===== config.mk =====
export PLATFORM = asap7
export DESIGN_NAME = mem_arbiter
export DESIGN_NICKNAME = d
export VERILOG_FILES = /design/src/rtl/mem_arbiter.sv
export SDC_FILE = /design/constraint.sdc
export NUM_CORES = 1
export LEC_CHECK = 0
export ABC_AREA = 0
export CAP_MARGIN = 0
export CORE_ASPECT_RATIO = 0.6
export CORE_UTILIZATION = 45
export CORNER = WC
export CTS_BUF_LIST = BUFx4_ASAP7_75t_R BUFx8_ASAP7_75t_R
export CTS_CLUSTER_DIAMETER = 20
export DETAILED_ROUTE_END_ITERATION = 8
export DONT_BUFFER_PORTS = 1
export PLACE_DENSITY = 0.67
export SYNTH_ARGS = -nofsm -noshare
export SYNTH_HDL_FRONTEND = slang
export SYNTH_SLANG_ARGS = --single-unit

===== constraint.sdc =====
# times in ps, capacitances in fF
create_clock -name clk -period 500 [get_ports clk]
set_input_delay 25 -clock clk [delete_from_list [all_inputs] [get_ports clk]]
set_output_delay 25 -clock clk [all_outputs]
set_load 2 [all_outputs]

===== src/rtl/mem_arbiter.sv =====
// Single-port memory arbiter sharing one unified memory between fetch and data requesters.
// Define MEM_ARB_FETCH_BUF_EN to add a one-entry fetch buffer that short-circuits repeated fetches.
module mem_arbiter #(
  parameter int MEM_LATENCY = 2
) (
  input  logic        clk,
  input  logic        reset,
  input  logic        if_req,
  input  logic [31:0] if_addr,
  output logic [31:0] if_rdata,
  output logic        if_ready,
  input  logic        dm_req,
  input  logic        dm_we,
  input  logic [31:0] dm_addr,
  input  logic [31:0] dm_wdata,
  output logic [31:0] dm_rdata,
  output logic        dm_ready,
  output logic        mem_en,
  output logic        mem_we,
  output logic [31:0] mem_addr,
  output logic [31:0] mem_wdata,
  input  logic [31:0] mem_rdata
);

  typedef enum logic [1:0] {S_IDLE, S_WAIT, S_DONE} state_t;
  typedef enum logic {OWN_IF, OWN_DM} own_t;

  localparam logic [3:0] LAT_CNT = 4'(MEM_LATENCY);

  state_t      state_q;
  own_t        own_q;
  logic [3:0]  cnt_q;
  logic        we_q;
  logic        mem_en_q;
  logic        mem_we_q;
  logic [31:0] mem_addr_q;
  logic [31:0] mem_wdata_q;
  logic [31:0] if_rdata_q;
  logic [31:0] dm_rdata_q;
  logic        if_ready_q;
  logic        dm_ready_q;

  logic        done_now;
  logic        fb_hit;
  logic [31:0] fb_data;

  assign done_now = (state_q == S_WAIT) && (cnt_q == LAT_CNT);

`ifdef MEM_ARB_FETCH_BUF_EN
  logic        fb_valid_q;
  logic [31:0] fb_addr_q;
  logic [31:0] fb_data_q;

  assign fb_hit  = fb_valid_q && (if_addr == fb_addr_q);
  assign fb_data = fb_data_q;

  // Filled by every completed fetch; a granted data write to the same word drops it.
  always_ff @(posedge clk) begin
    if (!reset) begin
      fb_valid_q <= 1'b0;
      fb_addr_q  <= '0;
      fb_data_q  <= '0;
    end else if (done_now && own_q == OWN_IF) begin
      fb_valid_q <= 1'b1;
      fb_addr_q  <= mem_addr_q;
      fb_data_q  <= mem_rdata;
    end else if (state_q == S_IDLE && dm_req && dm_we && dm_addr == fb_addr_q) begin
      fb_valid_q <= 1'b0;
    end
  end
`else
  assign fb_hit  = 1'b0;
  assign fb_data = '0;
`endif

  always_ff @(posedge clk) begin
    if (!reset) begin
      state_q     <= S_IDLE;
      own_q       <= OWN_IF;
      cnt_q       <= '0;
      we_q        <= 1'b0;
      mem_en_q    <= 1'b0;
      mem_we_q    <= 1'b0;
      mem_addr_q  <= '0;
      mem_wdata_q <= '0;
      if_rdata_q  <= '0;
      dm_rdata_q  <= '0;
      if_ready_q  <= 1'b0;
      dm_ready_q  <= 1'b0;
    end else begin
      mem_en_q   <= 1'b0;
      mem_we_q   <= 1'b0;
      if_ready_q <= 1'b0;
      dm_ready_q <= 1'b0;
      case (state_q)
        S_IDLE: begin
          if (dm_req) begin
            own_q       <= OWN_DM;
            we_q        <= dm_we;
            mem_en_q    <= 1'b1;
            mem_we_q    <= dm_we;
            mem_addr_q  <= dm_addr;
            mem_wdata_q <= dm_wdata;
            cnt_q       <= '0;
            state_q     <= S_WAIT;
          end else if (if_req && fb_hit) begin
            own_q      <= OWN_IF;
            if_rdata_q <= fb_data;
            if_ready_q <= 1'b1;
            state_q    <= S_DONE;
          end else if (if_req) begin
            own_q       <= OWN_IF;
            we_q        <= 1'b0;
            mem_en_q    <= 1'b1;
            mem_addr_q  <= if_addr;
            mem_wdata_q <= '0;
            cnt_q       <= '0;
            state_q     <= S_WAIT;
          end
        end
        S_WAIT: begin
          cnt_q <= cnt_q + 4'd1;
          if (done_now) begin
            if (own_q == OWN_DM) begin
              dm_rdata_q <= we_q ? 32'd0 : mem_rdata;
              dm_ready_q <= 1'b1;
            end else begin
              if_rdata_q <= mem_rdata;
              if_ready_q <= 1'b1;
            end
            state_q <= S_DONE;
          end
        end
        // Ready pulse cycle: no arbitration, so a still-held request is not re-issued here.
        S_DONE:  state_q <= S_IDLE;
        default: state_q <= S_IDLE;
      endcase
    end
  end

  assign if_rdata  = if_rdata_q;
  assign if_ready  = if_ready_q;
  assign dm_rdata  = dm_rdata_q;
  assign dm_ready  = dm_ready_q;
  assign mem_en    = mem_en_q;
  assign mem_we    = mem_we_q;
  assign mem_addr  = mem_addr_q;
  assign mem_wdata = mem_wdata_q;

endmodule


# After elaboration in Yosys (flattened, before gate mapping)
# Index checks and enable logic that the tools add are counted.
# Widths: inputs -> output; s select.
dict set report op_classes {
  add_sub_neg 1
  n_eq_ne 4
  n_mux 19
  n_bitwise 1
  n_reduce_logical 12
}
# operator count
set op_table {}
lappend op_table {{$mux 32} 5}
lappend op_table {{$reduce_and 3->1} 4}
lappend op_table {{$mux 4} 2}
lappend op_table {{$pmux 4 s2} 1}
lappend op_table {{$reduce_and 2->1} 4}
lappend op_table {{$mux 1} 7}
lappend op_table {{$mux 2} 3}
lappend op_table {{$add 4x1->4 const B} 1}
lappend op_table {{$eq 4x2->1 const B} 1}
lappend op_table {{$pmux 2 s2} 1}
lappend op_table {{$reduce_bool 2->1} 2}
lappend op_table {{$ne 3x3->1 const B} 1}
lappend op_table {{$eq 2x1->1 const B} 1}
lappend op_table {{$logic_not 2->1} 1}
lappend op_table {{$ne 2x2->1 const B} 1}
lappend op_table {{$logic_and 1x1->1} 1}
lappend op_table {{$not 1->1} 1}
dict set report totals {
  register_bits 140
  output_inout_bits 132
  elab_cells 49
}

# Logic depth before layout (Yosys ltp)
# Gate-level depths: netlist of run 1.
dict set report depth {
  depth_word 4
  depth_mapped 8
  mapped_depth_nobuf 4
}

# Least setup slack after synthesis of run 1
# OpenSTA, ideal clock, no wires.
dict set report synth_timing {
  kind {register to register}
  start {register cnt_q[1]}
  end {register dm_rdata_q[22], in the netlist dm_rdata[22]}
  setup_ps 28.3
  t_arrival_ps 350.7
  setup_slack_ps 120.9
  path_stages_with_launch 7
  path_buffers 2
  synth_period_minus_slack_ps 379.1
  path_cell_list {DFFHQNx1 -> INVx1 -> AND5x2 -> BUFx12f -> BUFx12f -> AND4x1 -> OA21x2}
}
dict set report synth_via {
  elab_chain_cells 3
}
# item line_no
set synth_lines {}
lappend synth_lines {{start: declaration} 32} ;# logic [3:0] cnt_q;
lappend synth_lines {{start signal: assignment} 122} ;# cnt_q <= cnt_q + 4'd1;
lappend synth_lines {{$eq 4x2->1} 47} ;# assign done_now = (state_q == S_WAIT) && (cnt_q == LAT_CNT);
lappend synth_lines {{$logic_and 1x1->1} 47}
lappend synth_lines {{$reduce_and 3->1 (no line)} n/a}
lappend synth_lines {{end signal: assignment} 125} ;# dm_rdata_q <= we_q ? 32'd0 : mem_rdata;
lappend synth_lines {{end: declaration} 39} ;# logic [31:0] dm_rdata_q;
# Every way passes these cells.
# A chain may end at the register's enable or synchronous reset.

# Worst setup path after layout of run 1
dict set report layout_timing {
  start {register cnt_q[0]}
  end {register dm_rdata_q[17], in the netlist dm_rdata[17]}
}
# The elaborated chain is that of the path after synthesis.

==> metrics.cfg, run 1 <==
[clock_network]
cts_root_buffer=BUFx4
cts_tree=done
clkTransAtPathRegs_ps=25
clkSinkCount=140
htreeDepth=4
cts_buffers=17
cts_max_path_buffers=2
clk_latency_ps=115

[finish]
syn_to_final_growth_pct=17.13
final_cell_mix=BUFx2 (321), DFFHQNx1 (138), INVx1 (137)
antenna_cells=0
drive_gt1_share_pct=57.10
fin_nets=1113
layout_commonest_cell=BUFx2
fin_util_pct=54.38

[logic_synthesis]
yosysUniqueCellTypes=26
yosysWarnings=1
ys_seq_area_share_pct=42.03
postSynthCellCount=793
synth_nets=926
synth.avg_cell_area_um2=0.1225
synth_area_um2=97.13
yosys_register_bits=140

[placement]
gp_congestion=0.5744
preCtsSetupSlack_ps=61.88
hpwlAfterDp_um=1427
port_buffers=0

[critical_path]
endpoint_kind=flip-flop
cp-start-kind=flip-flop
ff2ff_setup_slack_ps=33
critical_path_class=reg2reg
crit_required_ps=608
cp_slowest_cell=DFFHQNx1
cpLargestDelayFamily=buffers and inverters
cp_cell_sequence=INVx1 > OR5x1 > BUFx2 > OA21x2 > OA21x2 > BUFx2
crit_fanout=32
cp.arrival_ps=575
max_stage_delay_ps=116
path_buf_inv=3

[timing]
slew_viol_final=0
worst_slew_pin_slew_ps=226.1
skew_ps=6.619
whs_ps=10.09
fin_crit_ps=467.1
slew_headroom_pct=29.34
fmax_mhz=2141
tns_ps=0
setup_viol=0
timing.final.crit_share_pct=93.41
rsz0062_at_grt=no
worst_slack_ps=32.94
finalHoldViolCount=0

[routing]
post_drt_via_cell_ratio=7.234
drt_iter0_drc=234
wire_per_inst_um=2.299
routed-via-count=7777
drcViolationCount=0
first_pass_iters=4
finalWirelength_um=2471
ant_nets=0

[power_and_ir_drop]
vdd_drop_max_mv=2.677
power_leakage_nw=1545
power.total_mw=0.5831
p_per_area_mw_per_mm2=5125

[floorplan]
initial_core_util_pct=46.43
coreArea_um2=209.2
boundaryPins=265
die_w_um=20.97
rows=41
die_h_um=13.38
dieArea_um2=280.5

[global_routing]
track_usage_pct=9.384
first_global_vias=6586
grt_max_degree=138
grt_pass1_wl_um=3339
overflow=0

[worst_hold_path]
worst_hold_path_type=in2reg

[run]
maxCapViolCount=0

[status]
outcome=completed

[state kept, by name (all words and copies together) (netlist names)]
name       cells
if_ready       1
cnt_q          4
mem_addr      32
mem_we         1
dm_rdata      32
state_q        2
mem_wdata     32
we_q           1
own_q          1
dm_ready       1
mem_en         1
if_rdata      32
[metal layers]
layer / GRT usage, % / wire length (um) / vias up
M7: 0 / 0 / -
M6: 0 / 0 / 0
M5: 3.944 / 169 / 0
M4: 6.298 / 389 / 179
M3: 17.17 / 1091 / 751
M2: 19.16 / 821 / 3933
M1: - / - / 2914
[through the flow]
step           cell area (um^2)  std cells
6_report                  113.8       1075
3_5_place_dp              86.12        727
5_1_grt                   113.8       1075
4_1_cts                   101.9        912
2_1_floorplan             97.13        793
3_3_place_gp              86.12        727
[Yosys cell counts]
| cell | number | area, um^2 |
|---|---|---|
| OR3x1 | 1 | 0.08748 |
| AND5x2 | 1 | 0.2916 |
| OR5x1 | 2 | 0.2333 |
| AND3x1 | 5 | 0.4374 |
| OR2x2 | 32 | 2.799 |
| OA21x2 | 67 | 6.838 |
| AND4x1 | 34 | 3.470 |
| INVx4 | 1 | 0.08748 |
| INVx2 | 2 | 0.1166 |
| DFFHQNx1 | 140 | 40.82 |
| AO21x1 | 66 | 5.774 |
| BUFx2 | 71 | 5.176 |
| OR3x2 | 1 | 0.1021 |
| OA211x2 | 64 | 7.465 |
| BUFx12f | 4 | 1.050 |
| NAND2x1 | 4 | 0.3499 |
| BUFx4f | 1 | 0.1166 |
| INVx1 | 138 | 6.036 |
| AND2x2 | 37 | 3.237 |
| BUFx3 | 67 | 5.861 |
| BUFx6f | 15 | 2.187 |
| OR4x1 | 3 | 0.3062 |
| AO32x1 | 32 | 3.732 |
| NAND2x2 | 1 | 0.1458 |
| NOR2x1 | 2 | 0.1750 |
| AOI21x1 | 2 | 0.2333 |
[cell type report]
cell class                      count  area [um^2]
Clock buffer                       19        3.178
Clock inverter                     13        1.327
Fill cell                         915        95.46
Inverter                          141        6.255
Multi-Input combinational cell    354        35.68
Sequential cell                   140        40.87
Tap cell                           82        2.391
Timing Repair Buffer              326        24.07
[power breakdown]
group	switching [mW]	internal, mW	leakage, nW
clock	0.105	0.106	77.2
sequential	0.00539	0.276	370
combinational	0.0437	0.0459	1100
[cells by family (layout without fill, tap and decap cells)]
logic type	after synthesis	in the layout	share of synthesized area, %
buffers and inverters	299	499	21.24
DFF	140	140	42.03
and+or+nand+nor	123	123	11.98
AOI/OAI and AO/OA	231	231	24.75
[what timing repair did]
item	in CTS	in global routing
endpoints found under the setup margin	0	10
endpoints found under the hold margin	140	104
hold buffers	153	162
setup buffers	0	1
[worst paths after layout]
path              cells past startpoint            to  startpoint
hold / removal                        4   mem_addr[8]  dm_addr[8]
setup reg to reg                      6  dm_rdata[17]    cnt_q[0]
hold reg to reg                       2      cnt_q[2]    cnt_q[2]
setup / recovery                      6  dm_rdata[17]    cnt_q[0]
[worst reg2reg max path: stages, from the launching register on]
cell and delay, ps:
DFFHQNx1 116, INVx1 41, OR5x1 74, BUFx2 91
OA21x2 73, OA21x2 37, BUFx2 29
Power figures use the tool's default switching activity.
==> run 2: changes to the inputs <==
--- a/config.mk
+++ b/config.mk
@@ -6,7 +6,10 @@
 export NUM_CORES = 1
 export LEC_CHECK = 0
 export ABC_AREA = 0
+export ABC_CLOCK_PERIOD_IN_PS = 500
 export CAP_MARGIN = 0
+export CELL_PAD_IN_SITES_DETAIL_PLACEMENT = 1
+export CELL_PAD_IN_SITES_GLOBAL_PLACEMENT = 1
 export CORE_ASPECT_RATIO = 0.6
 export CORE_UTILIZATION = 45
 export CORNER = WC
@@ -14,7 +17,7 @@
 export CTS_CLUSTER_DIAMETER = 20
 export DETAILED_ROUTE_END_ITERATION = 8
 export DONT_BUFFER_PORTS = 1
-export PLACE_DENSITY = 0.67
+export PLACE_DENSITY = 0.83
 export SYNTH_ARGS = -nofsm -noshare
 export SYNTH_HDL_FRONTEND = slang
 export SYNTH_SLANG_ARGS = --single-unit
==> metrics.cfg, run 2 (synthesized netlist as in run 1, its figures left out) <==
[status]
outcome=completed

[timing]
setup_viol=0
tns_ps=0
skew_ps=8.196
slew_headroom_pct=7.889
timing.final.crit_share_pct=98.76
finalHoldViolCount=0
fmax_mhz=2025
fin_crit_ps=493.8
slew_viol_final=0
worst_slew_pin_slew_ps=294.8

[critical_path]
cp.arrival_ps=589
r2r_end=dm_rdata[23]
ff2ff_setup_slack_ps=6
crit_fanout=37
endpoint_kind=flip-flop
reg2reg_from=cnt_q[2]
critical_path_class=reg2reg
crit_required_ps=596
reg2regPathDepth=7
cp-start-kind=flip-flop

[floorplan]
die_h_um=13.38
rows=41
boundaryPins=265
coreArea_um2=209.2
dieArea_um2=280.5
initial_core_util_pct=46.43
die_w_um=20.97

[finish]
layout.cell_area.non_filler_um2=114.0
n_fill_cell=1509
drive_gt1_share_pct=56.93
final_cell_mix=BUFx2 (317), DFFHQNx1 (138), INVx1 (137)
fin_util_pct=54.48
layout_commonest_cell=BUFx2
syn_to_final_growth_pct=17.35
fin_nets=1109
antenna_cells=0

[clock_network]
htreeDepth=4
cts_buffers=17
cts_tree=done
clk_latency_ps=116
clkSinkCount=140
clkTransAtPathRegs_ps=27
cts_root_buffer=BUFx4
cts_max_path_buffers=2
postCtsHoldBufs=153
cts_setup_buffers=0

[placement]
place_area_um2=86.31
hpwlAfterDp_um=1517
gp_congestion=0.5749
port_buffers=0

[routing]
drcViolationCount=0
wire_per_inst_um=2.688
finalWirelength_um=2879
post_drt_via_cell_ratio=7.341
top_layer=M5
routed-via-count=7862
drt_iter0_drc=175
drt-m2-wl_um=927
wl_m3_um=1403
ant_nets=0
wl_m4_um=377
first_pass_iters=4

[global_routing]
first_global_vias=6888
grt_max_degree=138
overflow=0
grt_pass1_wl_um=3636
track_usage_pct=10.23

[power_and_ir_drop]
power_leakage_nw=1536
p_per_area_mw_per_mm2=5217
switching_share_pct=27.75
vdd_drop_max_mv=2.023
net-switching-power_mw=0.1650
p_clk_share_pct=37.0
p_int_mw=0.4282
combPwrFrac_pct=15.7
p_seq_share_pct=47.4

[worst_hold_path]
worstHoldEndpoint=mem_addr[14]
min_path_cells=4
worst_hold_path_type=in2reg
hp-start=dm_addr[14]

[run]
maxCapViolCount=0

run 2: changes by cell type in the layout (fill, tap and decap cells not counted), sizes merged:
| cell | change |
|---|---|
| BUF | -5 |
| CKINVDC | +2 |
| INV | -1 |
run 2: worst max path at each step:
stage,depth (start not counted),start,slack (ps),endpoint
finish,7,cnt_q[2],6,dm_rdata[23]
CTS,7,cnt_q[2],18,dm_rdata[30]
global route,7,cnt_q[2],-2,dm_rdata[23]
detailed placement,5,state_q[1],59,mem_addr[20]
global placement,5,state_q[1],74,mem_addr[14]
floorplan,6,cnt_q[1],121,dm_rdata[22]
run 2: power groups by stage:
stage | Sequential [mW] | Clock (mW) | Combinational [mW]
after floorplan | 0.289 | 0 | 0.0748
after global placement | 0.290 | 0 | 0.0561
after detailed placement | 0.290 | 0 | 0.0574
after CTS | 0.281 | 0.219 | 0.0741
after global routing | 0.282 | 0.229 | 0.0968
final | 0.282 | 0.220 | 0.0932
run 2: critical path, cell delays in order, from the launching register on:
cell      delay, ps
DFFHQNx1        100
AND2x2           44
AND5x2          102
BUFx6f           69
AND4x1           55
BUFx2            30
OA21x2           29
BUFx2            28
run 2: layout make-up:
type	instances	area (um^2)	share of cell area [%]
Sequential cell	140	40.87	35.85
Tap cell	82	2.391	2.098
Multi-Input combinational cell	354	35.68	31.30
Clock inverter	14	1.968	1.727
Clock buffer	18	3.076	2.699
Inverter	141	6.255	5.487
Timing Repair Buffer	322	23.75	20.84
run 2: stage by stage:
step	hold WS (ps)	setup WS, ps	std cells	power (mW)
5_1_grt	1.476	-2.377	1071	0.6080
4_1_cts	-71.12	17.55	915	0.5742
6_report	9.950	6.216	1071	0.5947
3_5_place_dp	36.44	59.38	730	0.3476
3_3_place_gp	36.10	74.41	730	0.3461
2_1_floorplan	37.69	120.9	793	0.3634
run 2: routing by layer:
| metal | track usage [%] | vias up |
|---|---|---|
| M5 | 3.250 | 0 |
| M2 | 20.69 | 4129 |
| M6 | 0 | 0 |
| M1 | - | 2906 |
| M7 | 0 | - |
| M4 | 6.606 | 191 |
| M3 | 19.87 | 636 |
==> run 3: changes to the inputs <==
--- a/config.mk
+++ b/config.mk
@@ -7,17 +7,18 @@
 export LEC_CHECK = 0
 export ABC_AREA = 0
 export ABC_CLOCK_PERIOD_IN_PS = 500
+export BUFFER_PORTS_ARGS = -buffer_cell BUFx2_ASAP7_75t_R
 export CAP_MARGIN = 0
 export CELL_PAD_IN_SITES_DETAIL_PLACEMENT = 1
 export CELL_PAD_IN_SITES_GLOBAL_PLACEMENT = 1
 export CORE_ASPECT_RATIO = 0.6
-export CORE_UTILIZATION = 45
+export CORE_UTILIZATION = 40
 export CORNER = WC
 export CTS_BUF_LIST = BUFx4_ASAP7_75t_R BUFx8_ASAP7_75t_R
 export CTS_CLUSTER_DIAMETER = 20
+export CTS_CLUSTER_SIZE = 12
 export DETAILED_ROUTE_END_ITERATION = 8
-export DONT_BUFFER_PORTS = 1
-export PLACE_DENSITY = 0.83
+export PLACE_DENSITY = 0.89
 export SYNTH_ARGS = -nofsm -noshare
 export SYNTH_HDL_FRONTEND = slang
 export SYNTH_SLANG_ARGS = --single-unit
==> metrics.cfg, run 3 (synthesized netlist as in run 1, its figures left out) <==
[status]
outcome=completed

[clock_network]
cts_tree=done
clk_latency_ps=115
cts_setup_buffers=0
cts_buffers=17
htreeDepth=4
cts_root_buffer=BUFx4
cts_max_path_buffers=2
clkTransAtPathRegs_ps=26
clkSinkCount=140

[floorplan]
die_w_um=22.12
die_h_um=14.07
initial_core_util_pct=40.70
boundaryPins=265
rows=44
coreArea_um2=238.6
dieArea_um2=311.2

[global_routing]
grt_max_degree=64
first_global_vias=8259
grt_pass1_wl_um=4487
overflow=0
track_usage_pct=11.58

[timing]
slew_headroom_pct=30.75
fmax_mhz=2290
fin_crit_ps=436.6
tns_ps=0
setup_viol=0
timing.final.crit_share_pct=87.32
rsz0062_at_grt=no
finalHoldViolCount=0
skew_ps=6.443
whs_ps=9.938
slew_viol_final=0
worst_slew_pin_slew_ps=221.6

[routing]
first_pass_iters=4
drcViolationCount=0
ant_nets=0
wire_per_inst_um=2.481
post_drt_via_cell_ratio=6.963
drt_iter0_drc=214
routed-via-count=8362
finalWirelength_um=2980

[critical_path]
endpoint_kind=flip-flop
critical_path_class=reg2reg
crit_required_ps=610
cp.arrival_ps=546
cp-start-kind=flip-flop
crit_fanout=34

[finish]
layout.cell_area.non_filler_um2=122.7
fin_nets=1233
layout_commonest_cell=BUFx2
syn_to_final_growth_pct=26.37
drive_gt1_share_pct=61.73
antenna_cells=0
final_cell_mix=BUFx2 (436), DFFHQNx1 (138), INVx1 (137)

[power_and_ir_drop]
power_leakage_nw=1731
p_per_area_mw_per_mm2=4962
power.total_mw=0.6090
vdd_drop_max_mv=1.861

[placement]
hpwlAfterDp_um=1775
place_area_um2=106.2
gp_congestion=0.5645
port_buffers=264

[worst_hold_path]
worst_hold_path_type=in2reg

[run]
maxCapViolCount=0

[run 3: final timing paths]
kind	start	cells after the start	slack (ps)	end
hold / removal	if_addr[5]	4	10	mem_addr[5]
setup / recovery	state_q[1]	5	63	mem_wdata[8]
setup reg to reg	state_q[1]	5	63	mem_wdata[8]
hold reg to reg	cnt_q[2]	2	113	cnt_q[2]
[run 3: what timing repair did]
action	CTS	global route
hold buffers	166	0
hold endpoints to repair	106	0
resized for setup	0	0
[run 3: critical path: stages, from the launching register on]
cell and delay [ps]:
DFFHQNx1 121, INVx2 36, OR3x2 92, BUFx5 76
AO32x1 62, BUFx2 33
[run 3: layer usage]
layer	track usage, %	wire, um
M7	0	0
M6	0	0
M3	22.99	1394
M2	24.23	1086
M5	3.141	130
M4	6.180	368
[run 3: cell type report]
class | instances | area [um^2]
fill | 1779 | 115.9
sequential | 140 | 40.87
multi-input combinational | 354 | 35.68
timing repair buffer | 446 | 32.91
inverter | 141 | 6.255
clock buffer | 22 | 3.703
tap | 88 | 2.566
clock inverter | 10 | 0.7727
[run 3: metrics by stage]
stage	util, %	setup slack, ps	cells
2_1_floorplan	-	120.9	793
3_3_place_gp	44.49	92.60	1003
4_1_cts	51.44	78.91	1201
5_1_grt	51.44	53.40	1201
3_5_place_dp	44.49	90.59	1003
6_report	51.44	63.40	1201
[run 3: power breakdown]
group	total, mW	switching (mW)	internal [mW]
Sequential	0.282	0.00534	0.276
Clock	0.219	0.101	0.118
Combinational	0.108	0.0500	0.0566
Total	0.609	0.157	0.451
